===== src/rtl/cpu_pkg.sv =====
// Shared types and constants for the multi-cycle CPU control sequencer.
// State encoding is fixed because state_o exposes it for debug.
package cpu_pkg;

  typedef enum logic [2:0] {
    ST_IDLE   = 3'd0,
    ST_FETCH  = 3'd1,
    ST_DECODE = 3'd2,
    ST_RDMEM  = 3'd3,
    ST_OPLOAD = 3'd4,
    ST_EXEC   = 3'd5,
    ST_WBACK  = 3'd6,
    ST_HALT   = 3'd7
  } state_e;

  localparam logic [4:0] OP_LDI  = 5'b10000;
  localparam logic [4:0] OP_JMP  = 5'b11000;
  localparam logic [4:0] OP_BEQ  = 5'b11001;
  localparam logic [4:0] OP_HALT = 5'b11111;

  // Opcode bits that select the ALU class and, for ALU ops, the ALU mode.
  localparam int CLS_HI = 4;
  localparam int CLS_LO = 3;

  localparam logic [1:0] MODE_ARITH = 2'b00;
  localparam logic [1:0] MODE_LOGIC = 2'b01;

  typedef enum logic [2:0] {
    CLS_ALU,
    CLS_LDI,
    CLS_JMP,
    CLS_BEQ,
    CLS_HALT,
    CLS_NOP
  } op_class_e;

  function automatic op_class_e classify(input logic [4:0] op);
    op_class_e cls;
    if (op[CLS_HI:CLS_LO] == MODE_ARITH || op[CLS_HI:CLS_LO] == MODE_LOGIC) cls = CLS_ALU;
    else if (op == OP_LDI)  cls = CLS_LDI;
    else if (op == OP_JMP)  cls = CLS_JMP;
    else if (op == OP_BEQ)  cls = CLS_BEQ;
    else if (op == OP_HALT) cls = CLS_HALT;
    else                    cls = CLS_NOP;
    return cls;
  endfunction

endpackage


===== src/rtl/cpu_sequencer_if.sv =====
// Control bundle between the sequencer (master) and the datapath (slave):
// decoded opcode and eq flag in, every datapath strobe/select and status out.
interface cpu_sequencer_if #(
  parameter int OPW   = 5,
  parameter int MODEW = 2,
  parameter int CNTW  = 16
);
  logic             en;
  logic [OPW-1:0]   opcode;
  logic             eq;
  logic             loadIR;
  logic             incPC;
  logic             loadPC;
  logic             loadA;
  logic             loadB;
  logic             loadC;
  logic             we_DM;
  logic             selA;
  logic             selB;
  logic [MODEW-1:0] mode;
  logic             halted;
  logic [2:0]       state_o;
  logic [CNTW-1:0]  retired;

  modport master (
    input  en, opcode, eq,
    output loadIR, incPC, loadPC, loadA, loadB, loadC, we_DM,
           selA, selB, mode, halted, state_o, retired
  );

  modport slave (
    output en, opcode, eq,
    input  loadIR, incPC, loadPC, loadA, loadB, loadC, we_DM,
           selA, selB, mode, halted, state_o, retired
  );
endinterface


===== src/rtl/cpu_retire_counter.sv =====
// Retired-instruction counter: counts inc pulses while enabled, wraps naturally.
module cpu_retire_counter #(
  parameter int CNTW = 16
) (
  input  logic            clk,
  input  logic            rst,
  input  logic            en,
  input  logic            inc,
  output logic [CNTW-1:0] count
);

  logic [CNTW-1:0] count_q, count_d;

  always_comb begin
    count_d = count_q;
    if (en && inc) count_d = count_q + CNTW'(1);
  end

  // NOTE: state flops use non-blocking assignment so every flop samples pre-edge values.
  always_ff @(posedge clk or posedge rst) begin
    if (rst) count_q <= '0;
    else     count_q <= count_d;
  end

  assign count = count_q;

endmodule


===== src/rtl/cpu_sequencer.sv =====
// Multi-cycle fetch/decode/operand/execute/writeback control FSM for the 19-bit CPU.
// Outputs are Moore-decoded from the state and latched opcode; strobes are qualified by en.
module cpu_sequencer
  import cpu_pkg::*;
#(
  parameter int OPW   = 5,
  parameter int MODEW = 2,
  parameter int CNTW  = 16
) (
  input  logic            clk,
  input  logic            rst,
  cpu_sequencer_if.master bus
);

  state_e           state_q, state_d;
  logic [OPW-1:0]   op_q, op_d;
  op_class_e        cls_in, cls_q;
  logic             retire;
  logic [CNTW-1:0]  retired_cnt;

  logic             load_ir_c, inc_pc_c, load_pc_c, load_a_c, load_b_c, load_c_c, we_dm_c;
  logic             sel_a_c, sel_b_c, halted_c;
  logic [MODEW-1:0] mode_c;

  assign cls_in = classify(bus.opcode);
  assign cls_q  = classify(op_q);

  // NOTE: every always_comb output gets a default first so no path can infer a latch.
  always_comb begin
    state_d   = state_q;
    op_d      = op_q;
    retire    = 1'b0;
    load_ir_c = 1'b0;
    inc_pc_c  = 1'b0;
    load_pc_c = 1'b0;
    load_a_c  = 1'b0;
    load_b_c  = 1'b0;
    load_c_c  = 1'b0;
    we_dm_c   = 1'b0;
    sel_a_c   = 1'b0;
    sel_b_c   = 1'b0;
    halted_c  = 1'b0;
    mode_c    = MODEW'(MODE_ARITH);

    case (state_q)
      ST_IDLE: begin
        sel_b_c = 1'b1;
        state_d = ST_FETCH;
      end
      ST_FETCH: begin
        load_ir_c = 1'b1;
        inc_pc_c  = 1'b1;
        state_d   = ST_DECODE;
      end
      ST_DECODE: begin
        // IR was loaded at the end of FETCH, so the live opcode is valid here.
        op_d = bus.opcode;
        case (cls_in)
          CLS_ALU, CLS_BEQ: state_d = ST_RDMEM;
          CLS_LDI:          state_d = ST_EXEC;
          CLS_JMP: begin
            load_pc_c = 1'b1;
            retire    = 1'b1;
            state_d   = ST_FETCH;
          end
          CLS_HALT: begin
            retire  = 1'b1;
            state_d = ST_HALT;
          end
          default: begin
            retire  = 1'b1;
            state_d = ST_FETCH;
          end
        endcase
      end
      ST_RDMEM: state_d = ST_OPLOAD;
      ST_OPLOAD: begin
        load_a_c = 1'b1;
        load_b_c = 1'b1;
        state_d  = ST_EXEC;
      end
      ST_EXEC: begin
        case (cls_q)
          CLS_ALU: begin
            mode_c   = MODEW'(op_q[CLS_HI:CLS_LO]);
            load_c_c = 1'b1;
            state_d  = ST_WBACK;
          end
          CLS_LDI: begin
            load_c_c = 1'b1;
            sel_a_c  = 1'b1;
            state_d  = ST_WBACK;
          end
          CLS_BEQ: begin
            load_pc_c = bus.eq;
            retire    = 1'b1;
            state_d   = ST_FETCH;
          end
          default: state_d = ST_FETCH;
        endcase
      end
      ST_WBACK: begin
        we_dm_c = 1'b1;
        retire  = 1'b1;
        state_d = ST_FETCH;
      end
      ST_HALT: halted_c = 1'b1;
      default: state_d = ST_IDLE;
    endcase

    // A stall freezes sequencing; HALT is already self-looping.
    if (!bus.en) begin
      state_d = state_q;
      op_d    = op_q;
    end
  end

  always_ff @(posedge clk or posedge rst) begin
    if (rst) begin
      state_q <= ST_IDLE;
      op_q    <= '0;
    end else begin
      state_q <= state_d;
      op_q    <= op_d;
    end
  end

  cpu_retire_counter #(.CNTW(CNTW)) u_retire (
    .clk   (clk),
    .rst   (rst),
    .en    (bus.en),
    .inc   (retire),
    .count (retired_cnt)
  );

  // Strobes need en; selects/status only need reset released, so they hold through a stall.
  logic strobe_ok, out_ok;
  assign out_ok    = ~rst;
  assign strobe_ok = out_ok & bus.en;

  assign bus.loadIR  = load_ir_c & strobe_ok;
  assign bus.incPC   = inc_pc_c  & strobe_ok;
  assign bus.loadPC  = load_pc_c & strobe_ok;
  assign bus.loadA   = load_a_c  & strobe_ok;
  assign bus.loadB   = load_b_c  & strobe_ok;
  assign bus.loadC   = load_c_c  & strobe_ok;
  assign bus.we_DM   = we_dm_c   & strobe_ok;
  assign bus.selA    = sel_a_c   & strobe_ok;
  assign bus.selB    = sel_b_c   & out_ok;
  assign bus.mode    = out_ok ? mode_c : '0;
  assign bus.halted  = halted_c  & out_ok;
  assign bus.state_o = out_ok ? 3'(state_q) : 3'(ST_IDLE);
  assign bus.retired = out_ok ? retired_cnt : '0;

endmodule


===== src/flat_wrapper.sv =====
// flat-port wrapper written by rule: the top's interface ports become plain ports
module cpu_sequencer_flat import cpu_pkg::*;
#(
  parameter int OPW   = 5,
  parameter int MODEW = 2,
  parameter int CNTW  = 16
)
  (clk, rst, bus_en, bus_opcode, bus_eq, bus_loadIR, bus_incPC, bus_loadPC, bus_loadA, bus_loadB, bus_loadC, bus_we_DM, bus_selA, bus_selB, bus_mode, bus_halted, bus_state_o, bus_retired);
  cpu_sequencer_if #(.OPW(OPW), .MODEW(MODEW), .CNTW(CNTW)) bus_i ();
  input  logic clk;
  input  logic rst;
  input wire logic [$bits(bus_i.en)-1:0] bus_en;
  input wire logic [$bits(bus_i.opcode)-1:0] bus_opcode;
  input wire logic [$bits(bus_i.eq)-1:0] bus_eq;
  output wire logic [$bits(bus_i.loadIR)-1:0] bus_loadIR;
  output wire logic [$bits(bus_i.incPC)-1:0] bus_incPC;
  output wire logic [$bits(bus_i.loadPC)-1:0] bus_loadPC;
  output wire logic [$bits(bus_i.loadA)-1:0] bus_loadA;
  output wire logic [$bits(bus_i.loadB)-1:0] bus_loadB;
  output wire logic [$bits(bus_i.loadC)-1:0] bus_loadC;
  output wire logic [$bits(bus_i.we_DM)-1:0] bus_we_DM;
  output wire logic [$bits(bus_i.selA)-1:0] bus_selA;
  output wire logic [$bits(bus_i.selB)-1:0] bus_selB;
  output wire logic [$bits(bus_i.mode)-1:0] bus_mode;
  output wire logic [$bits(bus_i.halted)-1:0] bus_halted;
  output wire logic [$bits(bus_i.state_o)-1:0] bus_state_o;
  output wire logic [$bits(bus_i.retired)-1:0] bus_retired;
  assign bus_i.en = bus_en;
  assign bus_i.opcode = bus_opcode;
  assign bus_i.eq = bus_eq;
  assign bus_loadIR = bus_i.loadIR;
  assign bus_incPC = bus_i.incPC;
  assign bus_loadPC = bus_i.loadPC;
  assign bus_loadA = bus_i.loadA;
  assign bus_loadB = bus_i.loadB;
  assign bus_loadC = bus_i.loadC;
  assign bus_we_DM = bus_i.we_DM;
  assign bus_selA = bus_i.selA;
  assign bus_selB = bus_i.selB;
  assign bus_mode = bus_i.mode;
  assign bus_halted = bus_i.halted;
  assign bus_state_o = bus_i.state_o;
  assign bus_retired = bus_i.retired;
  cpu_sequencer #(.OPW(OPW), .MODEW(MODEW), .CNTW(CNTW)) u_core (.clk(clk), .rst(rst), .bus(bus_i));
endmodule

===== config.mk =====
export PLATFORM = asap7
export DESIGN_NAME = cpu_sequencer_flat
export DESIGN_NICKNAME = d
export VERILOG_FILES = /design/src/rtl/cpu_pkg.sv /design/src/rtl/cpu_sequencer_if.sv /design/src/rtl/cpu_retire_counter.sv /design/src/rtl/cpu_sequencer.sv /design/src/flat_wrapper.sv
export SDC_FILE = /design/constraint.sdc
export NUM_CORES = 1
export LEC_CHECK = 0
export ABC_AREA = 1
export BUFFER_PORTS_ARGS = -buffer_cell BUFx4_ASAP7_75t_R
export CAP_MARGIN = 30
export CORE_ASPECT_RATIO = 1.2
export CORE_MARGIN = 0.75
export CORE_UTILIZATION = 30
export CORNER = TC
export CTS_CLUSTER_SIZE = 8
export DETAILED_ROUTE_END_ITERATION = 8
export PLACE_DENSITY_LB_ADDON = 0.12
export SYNTH_ARGS = -nofsm -noshare
export SYNTH_HDL_FRONTEND = slang
export SYNTH_SLANG_ARGS = --single-unit

===== constraint.sdc =====
# times in ps, capacitances in fF
create_clock -name clk -period 290 [get_ports clk]
set_input_delay 0 -clock clk [delete_from_list [all_inputs] [get_ports clk]]
set_output_delay 0 -clock clk [all_outputs]
set_load 0.5 [all_outputs]

## Yosys cells after proc, flatten, opt, wreduce, memory -nomap -nowiden

Index checks and enable logic that the tools add are counted.

| operators by class | value |
|---|---|
| reductions and logical operators | 15 |
| $add $sub $neg | 1 |
| equal/unequal tests | 23 |
| multiplexer cells | 33 |
| bitwise logic cells | 10 |

Operators with widths:

| cell | count |
|---|---|
| == test 5 bit, second input constant | 8 |
| 2-to-1 mux 3 bit | 10 |
| one-hot mux 3 bit (6 select lines) | 1 |
| adder 16 x 1 -> 16 bit, second input constant | 1 |
| 2-to-1 mux 16 bit | 1 |
| == test 3 x 2 -> 1 bit, second input constant | 5 |
| == test 3 bit, second input constant | 5 |
| 2-to-1 mux 1 bit | 15 |
| bitwise AND 1 bit | 9 |
| == test 3 x 1 -> 1 bit, second input constant | 3 |
| zero test 3 bit | 3 |
| one-hot mux 3 bit (3 select lines) | 1 |
| 2-to-1 mux 2 bit | 3 |
| nonzero test 6 bit | 1 |
| OR reduction 2 bit | 3 |
| == test 2 x 1 -> 1 bit, second input constant | 2 |
| zero test 2 bit | 2 |
| AND reduction 2 bit | 2 |
| one-hot mux 1 bit (3 select lines) | 1 |
| OR reduction 3 bit | 1 |
| logical OR 1 bit | 2 |
| one-hot mux 1 bit (2 select lines) | 1 |
| logical AND 1 bit | 1 |
| inverter 1 bit | 1 |

| storage, ports and cells | value |
|---|---|
| output and inout port bits | 31 |
| logic and storage cells | 85 |
| input bits | 9 |
| register bits | 24 |

## Logic depth before layout (Yosys ltp)

Gate-level depths: netlist of run 1.

| logic depth | value |
|---|---|
| depth after elaboration | 11 |
| mapped depth | 10 |
| depth with buffers taken out | 8 |

## By module

A second synthesis of run 1 with hierarchy kept.

| unflattened totals | value |
|---|---|
| cells, all modules | 215 |
| area total of the unflattened synthesis | 27.892 um2 |

Modules (own cells, without submodules):

| module | area an instance (um2) | instances | sequential area each (um2) | cells each |
|---|---|---|---|---|
| cpu_retire_counter | 14.974 | 1 | 6.065 | 99 |
| cpu_sequencer | 12.918 | 1 | 3.033 | 116 |

## Worst setup path before layout of run 1

OpenSTA, ideal clock, no wires.

| path | value |
|---|---|
| path type | reg2reg |
| from | register u_core.state_q[2] |
| to | register u_core.u_retire.count_q[8], in the netlist u_core.u_retire.count[8] |
| slack | -0.4 ps |
| library setup time | 25.8 ps |
| arrival time | 264.6 ps |
| stages on the path, launching flop included | 9 |
| data required time | 264.2 ps |
| path buffers | 1 |
| clock period less this slack | 290.4 ps |
| path through | DFFASRHQNx1 -> INVx3 -> NOR3x2 -> OAI21x1 -> NOR2x1 -> OAI21x1 -> BUFx6f -> NOR2x1 -> AOI21x1 |

| on the way | value |
|---|---|
| word-level cells in the longest chain between the ends | 3 |
| elaborated cells between the ends (all ways) | 5 |
| those cells by class | eq/ne (3); mux (1); reduce/logical (1) |

Ends and longest elaborated chain:

| what | RTL line | text |
|---|---|---|
| start: declaration | cpu_sequencer.sv:15 | `state_e state_q, state_d;` |
| start signal: assignment | cpu_sequencer.sv:123 | `state_q <= state_d;` |
| == test 3 bit / == test 3 x 2 -> 1 bit (equally long branches) | cpu_sequencer.sv:45 | `case (state_q)` |
| one-hot mux 1 bit (3 select lines) * | cpu_sequencer.sv:45 |  |
| logical AND 1 bit * | cpu_retire_counter.sv:16 | `if (en && inc) count_d = count_q + CNTW'(1);` |
| end signal: assignment | cpu_retire_counter.sv:22 | `else count_q <= count_d;` |
| end: declaration | cpu_retire_counter.sv:12 | `logic [CNTW-1:0] count_q, count_d;` |

Mark *: on every way between the ends. The rest lies on a longest branch, timed or not.
A chain may end at the register's enable or synchronous reset.

## Worst setup path in the final report of run 1

| path | value |
|---|---|
| from | register u_core.state_q[0] |
| to | output port bus_loadC |

| on the way | value |
|---|---|
| word-level cells in the longest chain between the ends | 3 |

Ends and longest elaborated chain:

| what | RTL line | text |
|---|---|---|
| == test 3 bit | cpu_sequencer.sv:45 |  |
| 2-to-1 mux 1 bit | cpu_sequencer.sv:45 |  |
| bitwise AND 1 bit | cpu_sequencer.sv:146 | `assign bus.loadC = load_c_c & strobe_ok;` |
| end: declaration | flat_wrapper.sv:20 | `output wire logic [$bits(bus_i.loadC)-1:0] bus_loadC;` |

No other way between the ends.

==> results.sh, run 1 <==
export IMPL_status="finished clean"
export IMPL_fin_crit_sh=0.965
export IMPL_num_antenna_cells=0
export IMPL_clock_latency_ps=53
export IMPL_cts_buffers=3
export IMPL_regToRegEndpoint="u_core.u_retire.count[0]"
export IMPL_synth_most_common_cell="NOR2x1"
export IMPL_synth_top_area_share=0.331
export IMPL_power_leakage_nw=29.1
export IMPL_htree_levels=1
export IMPL_path_clk_slew_ps=47
export IMPL_clockBufferDepth=2
export IMPL_maxSlewViolCount=0
export IMPL_wl_m4_um=29
export IMPL_layout_drive_gt1_share=0.320
export IMPL_cp_max_fo=5
export IMPL_ff2ff_setup_slack_ps=13
export IMPL_syn_inst=223
export IMPL_hold_ws_ps=3.50
export IMPL_gp_congestion=0.523
export IMPL_synthFlopType="DFFASRHQNx1"
export IMPL_grt_usage=0.0569
export IMPL_grt_pass1_wl_um=906
export IMPL_required_ps=290
export IMPL_drc_errors=0
export IMPL_gr_total_overflow=0
export IMPL_core_area_um2=89.2
export IMPL_synth_top_area_cell="DFFASRHQNx1"
export IMPL_fmax_mhz=3570
export IMPL_dr_wl_m3_um=296
export IMPL_fillCellCount=492
export IMPL_vias_per_cell=5.24
export IMPL_ys_seq_elements=24
export IMPL_crit_path_start="u_core.state_q[0]"
export IMPL_worst_setup_path_end_kind="output pin"
export IMPL_crit_end="bus_loadC"
export IMPL_wl_per_cell_um=1.42
export IMPL_reg2reg_from="u_core.state_q[2]"
export IMPL_worstPathArrival_ps=280
export IMPL_grt_max_degree=22
export IMPL_finalClockSkew_ps=5.54
export IMPL_nets=319
export IMPL_grt_pass1_vias=2039
export IMPL_hold_viol_final=0
export IMPL_boundaryPins=40
export IMPL_tightest_slew_ps=76.4
export IMPL_clockRootBuffer="BUFx2"
export IMPL_rsz0062_at_grt="no"
export IMPL_final_setup_viol_count=0
export IMPL_synthTopCellsByArea="DFFASRHQNx1, NOR2x1, NAND2x1"
export IMPL_dr_pass1_iters=3
export IMPL_peakVddDrop_mv=2.93
export IMPL_ys_async_sr_fraction=1.00
export IMPL_cp_start_kind="flip-flop"
export IMPL_port_buffers=38
export IMPL_finalPower_mw=0.512
export IMPL_finalSetupTns_ps=0
export IMPL_netlist_area_um2=27.5
export IMPL_via_count=2017
export IMPL_syn_area_per_cell_um2=0.123
export IMPL_first_iter_violations=29
export IMPL_min_path_type="primary input to async pin"
export IMPL_rr_worst_depth=8
export IMPL_rows=38
export IMPL_synth_seq_area_share=0.331
export IMPL_post_route_util=0.412
export IMPL_area_delta_synth_final_pct=33.6
export IMPL_start_util=0.308
export IMPL_period_minus_slack_ps=280
export IMPL_relSlewSlack=0.761
export IMPL_netlist_top_cells_count="NOR2x1, INVx1, DFFASRHQNx1, NAND2x1, AOI21x1"
export IMPL_die_y_um=12.0
export IMPL_ant_nets=0
export IMPL_wl_m2_um=201
export IMPL_clock_sinks=24
export IMPL_maxCapViolCount=0
export IMPL_yosys_warnings=1
export IMPL_die_area_um2=123
export IMPL_cts_tree="done"
export IMPL_die_w_um=10.2
export IMPL_wirelength_um=545
export IMPL_critPathKind="flip-flop to output pin"
export IMPL_p_per_area_nw_per_um2=13900
export IMPL_dpl_hpwl_um=418
export IMPL_ys_types=26
==> per-stage QoR <==
step / instance area [µm²] / instances / worst slack (ps)
6_report: 36.7 / 385 / 10.1
2_1_floorplan: 28.5 / 246 / -0.390
3_3_place_gp: 34.8 / 363 / 19.3
5_1_grt: 36.7 / 385 / 0.498
4_1_cts: 36.3 / 382 / 0.716
3_5_place_dp: 34.8 / 363 / 15.7
==> cell type report <==
cell class | count | area (µm²) | area share
Timing Repair Buffer | 69 | 6.59 | 0.179
Tie cell | 25 | 1.09 | 0.0298
Clock inverter | 1 | 0.0729 | 0.00198
Inverter | 30 | 1.46 | 0.0397
Sequential cell | 24 | 9.10 | 0.248
Tap cell | 76 | 2.22 | 0.0603
Clock buffer | 3 | 0.219 | 0.00595
Multi-Input combinational cell | 157 | 16.0 | 0.435
==> worst min path at each step <==
stage | endpoint | slack [ps] | cells after the start
after floorplan | u_core.op_q[0] | 19 | 2
after global placement | u_core.state_q[2] | 41 | 3
after detailed placement | u_core.state_q[2] | 40 | 3
after CTS | u_core.op_q[4] | 3 | 4
after global routing | u_core.op_q[4] | 3 | 4
final | u_core.op_q[1] | 4 | 3
==> state kept, by name, indices dropped and copies added, names as in the netlist <==
signal                 cells
u_core.u_retire.count     16
u_core.op_q                5
u_core.state_q             3
==> report_power, final <==
part           total [mW]  switching, mW  internal [mW]
clock network      0.0459         0.0336         0.0123
logic               0.316          0.161          0.154
registers           0.150         0.0272          0.123
total               0.512          0.222          0.290
==> layout by cell type, fill, tap and decap left out, types with 5 or more instances in the layout <==
cell         count
AND2x2           7
AND3x1           6
AO21x1           9
AOI21x1         13
BUFx2           15
BUFx3           16
BUFx4           38
DFFASRHQNx1     24
INVx1           26
NAND2x1         21
NAND3x1          5
NOR2x1          58
OAI21x1         12
TIEHIx1         24
XOR2x2           7
==> layer usage <==
metal	GRT usage	share of wire	vias up
M2	0.121	0.37	1077
M1	-	-	842
M4	0.0123	0.053	23
M6	0	0	0
M3	0.123	0.54	75
M7	0	0	-
M5	0.0184	0.029	0
==> kinds of logic after synthesis <==
kind of cell / after synthesis / synth area share
and+or+nand+nor: 112 / 0.386
buffers and inverters: 40 / 0.0891
AOI/OAI and AO/OA: 38 / 0.150
DFF: 24 / 0.331
xor gates and xnor gates: 7 / 0.0408
other: 2 / 0.00318
==> worst max-delay path: stages (launching register included) <==
cell and delay (ps):
DFFASRHQNx1 89, INVx6 18, AND3x4 30, BUFx3 21
OA21x2 27, AND2x2 21, BUFx4 22
==> repair_timing <==
action	in CTS	in global routing
resized for setup	0	2
setup buffers	3	3
hold buffers	12	0
endpoints found under the setup margin	1	2
endpoints found under the hold margin	16	0
Note: power is estimated with default switching activity, not from simulation.
==> run 2, diff against run 1 <==
--- a/config.mk
+++ b/config.mk
@@ -5,13 +5,14 @@
 export SDC_FILE = /design/constraint.sdc
 export NUM_CORES = 1
 export LEC_CHECK = 0
-export ABC_AREA = 1
+export ABC_AREA = 0
 export BUFFER_PORTS_ARGS = -buffer_cell BUFx4_ASAP7_75t_R
 export CAP_MARGIN = 30
 export CORE_ASPECT_RATIO = 1.2
 export CORE_MARGIN = 0.75
 export CORE_UTILIZATION = 30
 export CORNER = TC
+export CTS_BUF_LIST = BUFx4_ASAP7_75t_R
 export CTS_CLUSTER_SIZE = 8
 export DETAILED_ROUTE_END_ITERATION = 8
 export PLACE_DENSITY_LB_ADDON = 0.12
==> run 2 against run 1 <==
- synthesized cell count is 23% lower
- largest power group unchanged
- largest cell class unchanged
- count of clock-buffer cells in the layout did not move
- highest routed layer unchanged
- wire length shrank 12%
==> results.sh, run 2 <==
export IMPL_status="finished clean"
export IMPL_grt_max_degree=27
export IMPL_grt_usage=0.0572
export IMPL_cp_slowest_cell="DFFASRHQNx1"
export IMPL_cp_max_fo=8
export IMPL_ys_async_sr_fraction=1.00
export IMPL_min_path_type="primary input to async pin"
export IMPL_netlist_top_cells_count="DFFASRHQNx1, NOR2x1, INVx1, AND3x1, AND4x2"
export IMPL_finalSetupTns_ps=0
export IMPL_fillCellCount=421
export IMPL_maxCapViolCount=0
export IMPL_maxSlewViolCount=0
export IMPL_path_buf_inv=1
export IMPL_synth_top_area_cell="DFFASRHQNx1"
export IMPL_clock_latency_ps=54
export IMPL_hold_viol_final=0
export IMPL_cts_buffers=3
export IMPL_ys_types=33
export IMPL_slowest_delay_ps=76
export IMPL_die_w_um=9.60
export IMPL_syn_area_per_cell_um2=0.138
export IMPL_critPathKind="flip-flop to flip-flop"
export IMPL_largest_reg_flops=16
export IMPL_post_route_util=0.437
export IMPL_tightest_slew_ps=78.4
export IMPL_synthFlopType="DFFASRHQNx1"
export IMPL_crit_end="u_core.u_retire.count[12]"
export IMPL_path_clk_slew_ps=27
export IMPL_period_minus_slack_ps=283
export IMPL_start_util=0.310
export IMPL_grt_pass1_wl_um=783
export IMPL_regToRegEndpoint="u_core.u_retire.count[12]"
export IMPL_wirelength_um=478
export IMPL_final_setup_viol_count=0
export IMPL_num_antenna_cells=0
export IMPL_ff2ff_setup_slack_ps=7
export IMPL_rsz0062_at_grt="no"
export IMPL_final_cell_mix="BUFx4, BUFx3, DFFASRHQNx1, TIEHIx1, NOR2x1"
export IMPL_power_leakage_nw=26.3
export IMPL_postPlaceCellArea_um2=31.4
export IMPL_first_iter_violations=33
export IMPL_nets=272
export IMPL_core_area_um2=76.0
export IMPL_synth_simple_area_share=0.309
export IMPL_area_delta_synth_final_pct=40.6
export IMPL_dpl_hpwl_um=358
export IMPL_cp_start_kind="flip-flop"
export IMPL_fin_cells=332
export IMPL_gr_total_overflow=0
export IMPL_clock_sinks=24
export IMPL_synth_comb_area_leader="simple AND/OR/NAND/NOR gates"
export IMPL_grt_pass1_vias=1741
export IMPL_fmax_mhz=3530
export IMPL_synthTopCellsByArea="DFFASRHQNx1, NOR2x1, XNOR2x1"
export IMPL_die_area_um2=108
export IMPL_synth_seq_area_share=0.385
export IMPL_cts_tree="done"
export IMPL_worst_setup_path_end_kind="flip-flop"
export IMPL_yosys_warnings=1
export IMPL_worstPathArrival_ps=322
export IMPL_synthAdderAreaFrac=0
export IMPL_crit_path_start="u_core.state_q[1]"
export IMPL_p_per_area_nw_per_um2=17700
export IMPL_synth_most_common_cell="DFFASRHQNx1"
export IMPL_dr_pass1_iters=4
export IMPL_yosys_area_share_xor_xnor=0.114
export IMPL_rr_worst_depth=6
export IMPL_rows=35
export IMPL_fin_crit_sh=0.976
export IMPL_clockRootBuffer="BUFx4"
export IMPL_final_common_cell="BUFx4"
export IMPL_worst_slack_ps=6.94
export IMPL_preCtsSetupSlack_ps=-7.27
export IMPL_die_y_um=11.2
export IMPL_crit_path_cell_trace="INVx1 -> AND2x2 -> AND3x2 -> AO221x2 -> AND5x1 -> XNOR2x2"
export IMPL_via_count=1776
export IMPL_synth_top_area_share=0.385
export IMPL_cp_depth=6
export IMPL_syn_inst=171
export IMPL_layout_drive_gt1_share=0.469
export IMPL_relSlewSlack=0.755
export IMPL_synth_compound_area_frac=0.0908
export IMPL_ant_nets=0
export IMPL_ys_seq_elements=24
export IMPL_wl_per_cell_um=1.44
export IMPL_drc_errors=0
export IMPL_htree_levels=1
export IMPL_crit_family="simple AND/OR/NAND/NOR gates"
export IMPL_netlist_area_um2=23.6
export IMPL_dp_cells=314
export IMPL_gp_congestion=0.537
export IMPL_port_buffers=38
export IMPL_vias_per_cell=5.35
export IMPL_required_ps=329
export IMPL_finalClockSkew_ps=2.83
export IMPL_reg2reg_from="u_core.state_q[1]"
export IMPL_peakVddDrop_mv=3.23
export IMPL_stdcell_area_um2=33.2
export IMPL_clockBufferDepth=2
export IMPL_boundaryPins=40
-- run 2: cell count changes after synthesis, sizes merged, moves of 8 or more --
cell	change
NOR2	-33
XNOR2	+15
NAND2	-14
AOI21	-11
OAI21	-11
AND4	+9
AND3	+8
INV	-8
-- run 2: cells by family after synthesis --
| logic type | Yosys count |
|---|---|
| buffers and inverters | 34 |
| other | 2 |
| AOI/OAI and AO/OA | 19 |
| DFF | 24 |
| and+or+nand+nor | 76 |
| xor gates and xnor gates | 16 |
-- run 2: stage by stage --
stage	total power, mW	hold WS [ps]
floorplan	0.420	10.7
global placement	0.526	38.2
detailed placement	0.525	38.2
CTS	0.586	6.12
global route	0.614	8.07
finish	0.588	2.92
-- run 2: how the worst min path moves through the flow --
stage,start,end,slack [ps],cells after the start
final,rst,u_core.op_q[4],3,3
after global routing,bus_opcode[1],u_core.op_q[1],8,4
after CTS,rst,u_core.state_q[1],6,3
after detailed placement,bus_opcode[1],u_core.op_q[1],38,2
after global placement,bus_opcode[1],u_core.op_q[1],38,2
after floorplan,bus_opcode[0],u_core.op_q[0],11,1
-- run 2: cell type report --
class / instances / area (µm²) / area share
timing repair buffer: 75 / 7.03 / 0.212
multi-input combinational: 112 / 12.6 / 0.379
sequential: 24 / 9.10 / 0.274
inverter: 22 / 0.962 / 0.0290
clock buffer: 3 / 0.306 / 0.00922
tie: 25 / 1.09 / 0.0329
tap: 70 / 2.04 / 0.0615
clock inverter: 1 / 0.0729 / 0.00220
-- run 2: what timing repair did --
item | CTS | global route
endpoints found under the setup margin | 9 | 7
hold buffers | 11 | 0
gates cloned | 1 | 0
pin swaps | 3 | 4
endpoints found under the hold margin | 8 | 0
resized for setup | 1 | 4
setup buffers | 1 | 1
-- run 2: power breakdown --
part	switching (mW)	total (mW)	internal, mW
registers	0.0380	0.202	0.164
clock network	0.0326	0.0529	0.0204
logic	0.143	0.334	0.191
total	0.213	0.588	0.375
-- run 2: tightest hold or removal path: stages --
cell and delay (ps):
BUFx4 35, INVx1 15, BUFx3 43
-- run 2: per-layer routing --
layer | wire length [µm] | track usage | vias up | share of wire
M1 | - | - | 714 | -
M2 | 182 | 0.123 | 958 | 0.38
M3 | 248 | 0.122 | 82 | 0.52
M4 | 32 | 0.0152 | 22 | 0.067
M5 | 15 | 0.0167 | 0 | 0.031
M6 | 0 | 0 | 0 | 0
M7 | 0 | 0 | - | 0
==> run 3, diff against run 2 <==
--- a/config.mk
+++ b/config.mk
@@ -7,7 +7,7 @@
 export LEC_CHECK = 0
 export ABC_AREA = 0
 export BUFFER_PORTS_ARGS = -buffer_cell BUFx4_ASAP7_75t_R
-export CAP_MARGIN = 30
+export CAP_MARGIN = 10
 export CORE_ASPECT_RATIO = 1.2
 export CORE_MARGIN = 0.75
 export CORE_UTILIZATION = 30
@@ -18,4 +18,6 @@
 export PLACE_DENSITY_LB_ADDON = 0.12
 export SYNTH_ARGS = -nofsm -noshare
 export SYNTH_HDL_FRONTEND = slang
+export SYNTH_HIERARCHICAL = 1
+export SYNTH_MINIMUM_KEEP_SIZE = 0
 export SYNTH_SLANG_ARGS = --single-unit
==> run 3 against run 2 <==
- total power is 27% lower
- register-to-register slack lost 39 ps
- die area fell by 0.80%
- fmax shrank 12%
- synthesized cell count rose by 1.8%
- combinational power is 29% lower
- largest power group unchanged
- hold slack got worse by 1.2 ps
- the run now ends with negative setup slack unresolved
- via count up 0.39%
- critical path depth increased by 2
- worst setup slack worse by 39 ps
- non-clock buffer count down 1
- area after synthesis fell by 0.93%
==> results.sh, run 3 <==
export IMPL_maxSlewViolCount=0
export IMPL_synthFlopType="DFFASRHQNx1"
export IMPL_nets=274
export IMPL_grt_usage=0.0587
export IMPL_netlist_top_cells_count="INVx1, DFFASRHQNx1, AND2x2, XNOR2x2, NAND2x1"
export IMPL_synth_top_area_share=0.389
export IMPL_ys_seq_elements=24
export IMPL_cts_tree="done"
export IMPL_cts_buffers=3
export IMPL_relSlewSlack=0.582
export IMPL_switching_share=0.366
export IMPL_grt_pass1_vias=1691
export IMPL_gr_total_overflow=0
export IMPL_synth_seq_area_share=0.389
export IMPL_final_common_cell="BUFx4"
export IMPL_worstPathArrival_ps=360
export IMPL_largest_reg_flops=16
export IMPL_ff2ff_setup_slack_ps=-32
export IMPL_maxCapViolCount=0
export IMPL_stdcell_area_um2=32.8
export IMPL_fmax_mhz=3100
export IMPL_ff_latch_area_um2=9.10
export IMPL_yosys_warnings=34
export IMPL_ys_types=34
export IMPL_vias_per_cell=5.34
export IMPL_fin_crit_sh=1.11
export IMPL_hold_viol_final=0
export IMPL_boundaryPins=40
export IMPL_min_path_type="primary input to async pin"
export IMPL_tightest_slew_ps=134
export IMPL_dr_pass1_iters=2
export IMPL_clockBufferDepth=2
export IMPL_cp_start_kind="flip-flop"
export IMPL_path_clk_slew_ps=29
export IMPL_violations="negative setup slack"
export IMPL_fillCellCount=427
export IMPL_period_minus_slack_ps=322
export IMPL_synth_most_common_cell="INVx1"
export IMPL_synthTopCellsByArea="DFFASRHQNx1, XNOR2x2, AND2x2"
export IMPL_synth_top_area_cell="DFFASRHQNx1"
export IMPL_port_buffers=38
export IMPL_worst_setup_path_end_kind="flip-flop"
export IMPL_first_iter_violations=23
export IMPL_syn_area_per_cell_um2=0.134
export IMPL_finalClockSkew_ps=3.46
export IMPL_grt_pass1_wl_um=791
export IMPL_clock_sinks=24
export IMPL_core_area_um2=76.0
export IMPL_rr_worst_depth=8
export IMPL_postPlaceCellArea_um2=31.3
export IMPL_cp_max_fo=5
export IMPL_die_y_um=11.2
export IMPL_ant_nets=0
export IMPL_wl_per_cell_um=1.45
export IMPL_worst_slack_ps=-32.1
export IMPL_clock_power_share=0.125
export IMPL_final_cell_mix="BUFx4, INVx1, DFFASRHQNx1, TIEHIx1, BUFx3"
export IMPL_power_share_sequential=0.321
export IMPL_grt_max_degree=27
export IMPL_wirelength_um=485
export IMPL_critPathKind="flip-flop to flip-flop"
export IMPL_ys_async_sr_fraction=1.00
export IMPL_clockRootBuffer="BUFx4"
export IMPL_power_leakage_nw=29.3
export IMPL_num_antenna_cells=0
export IMPL_gp_congestion=0.528
export IMPL_p_int_mw=0.271
export IMPL_multi_input_comb_area_um2=11.9
export IMPL_clock_latency_ps=56
export IMPL_p_per_area_nw_per_um2=13000
export IMPL_area_delta_synth_final_pct=40.3
export IMPL_status="finished with violations"
export IMPL_drc_errors=0
export IMPL_dpl_hpwl_um=375
export IMPL_finalPower_mw=0.428
export IMPL_final_setup_viol_count=16
export IMPL_power_switching_mw=0.157
export IMPL_layout_drive_gt1_share=0.500
export IMPL_rows=35
export IMPL_die_area_um2=107
export IMPL_start_util=0.308
export IMPL_netlist_area_um2=23.4
export IMPL_required_ps=328
export IMPL_die_w_um=9.56
export IMPL_htree_levels=1
export IMPL_peakVddDrop_mv=3.06
export IMPL_combPwrFrac=0.554
export IMPL_rsz0062_at_grt="yes"
export IMPL_via_count=1783
export IMPL_syn_inst=174
[run 3: cell count changes after synthesis, sizes merged, moves of 2 or more]
cell,previous run,this run
AND2,5,21
AND4,12,8
NOR2,25,6
OR4,1,8
AO21,6,8
OAI21,1,3
AO222,2,0
AOI21,2,0
AND5,4,2
OR3,2,7
AND3,16,5
BUF,12,10
NAND2,7,10
INV,22,27
[run 3: cell type report]
| type | count | area share |
|---|---|---|
| tap | 70 | 0.0622 |
| multi-input combinational | 110 | 0.362 |
| timing repair buffer | 74 | 0.217 |
| clock buffer | 3 | 0.00933 |
| tie | 25 | 0.0333 |
| clock inverter | 1 | 0.00222 |
| inverter | 27 | 0.0364 |
| sequential | 24 | 0.277 |
[run 3: final timing paths]
kind                                             endpoint                 startpoint
worst max-delay path            u_core/u_retire/count[15]          u_core/state_q[2]
worst min-delay path            u_core/u_retire/count[13]                        rst
worst max register to register  u_core/u_retire/count[15]          u_core/state_q[2]
worst min register to register  u_core/u_retire/count[15]  u_core/u_retire/count[15]
max in group asynchronous        u_core/u_retire/count[9]                        rst
min in group clk                        u_core/state_q[2]                     bus_en
[run 3: kinds of logic after synthesis]
| logic type | after synthesis | synth area share |
|---|---|---|
| AND/OR/NAND/NOR | 73 | 0.300 |
| buffers and inverters | 37 | 0.0998 |
| flip-flops | 24 | 0.389 |
| AO/OA/AOI/OAI | 20 | 0.0873 |
| XOR/XNOR | 17 | 0.118 |
| other | 3 | 0.00561 |
[run 3: power groups by stage]
stage / sequential (mW) / combinational (mW) / clock, mW
after global placement: 0.140 / 0.228 / 0
after floorplan: 0.143 / 0.159 / 0
after global routing: 0.139 / 0.248 / 0.0565
after detailed placement: 0.141 / 0.227 / 0
after CTS: 0.138 / 0.234 / 0.0544
final: 0.138 / 0.237 / 0.0534
[run 3: what timing repair did]
item	4_1_cts	5_1_grt
pin swaps	8	4
hold endpoints to repair	30	0
resized for setup	2	1
setup buffers	2	2
hold buffers	9	0
endpoints found under the setup margin	14	18
gates cloned	0	0
[run 3: metal layers]
layer	track usage	vias to the layer above	wire length (µm)
M7	0	-	0
M6	0	0	0
M5	0.0156	0	13
M4	0.0168	21	32
M3	0.113	79	230
M2	0.141	970	208
M1	-	713	-
[run 3: worst max-delay path: stages (launching register included)]
cell	delay, ps
DFFASRHQNx1	74
NOR2x2	16
AND3x1	30
AND3x1	29
AO21x1	23
NAND2x2	13
OR4x2	53
OR5x1	53
XNOR2x1	14
[run 3: metrics by stage]
| step | hold WS [ps] | util | instances | setup WS (ps) | TNS [ps] |
|---|---|---|---|---|---|
| after floorplan | 5.05 | - | 196 | -46.2 | -270 |
| after global placement | 40.2 | 0.411 | 317 | -27.9 | -172 |
| after detailed placement | 40.2 | 0.411 | 317 | -31.5 | -208 |
| after CTS | 2.51 | 0.429 | 332 | -31.8 | -272 |
| after global routing | 5.98 | 0.432 | 334 | -39.5 | -388 |
| final | 1.70 | 0.432 | 334 | -32.1 | -272 |
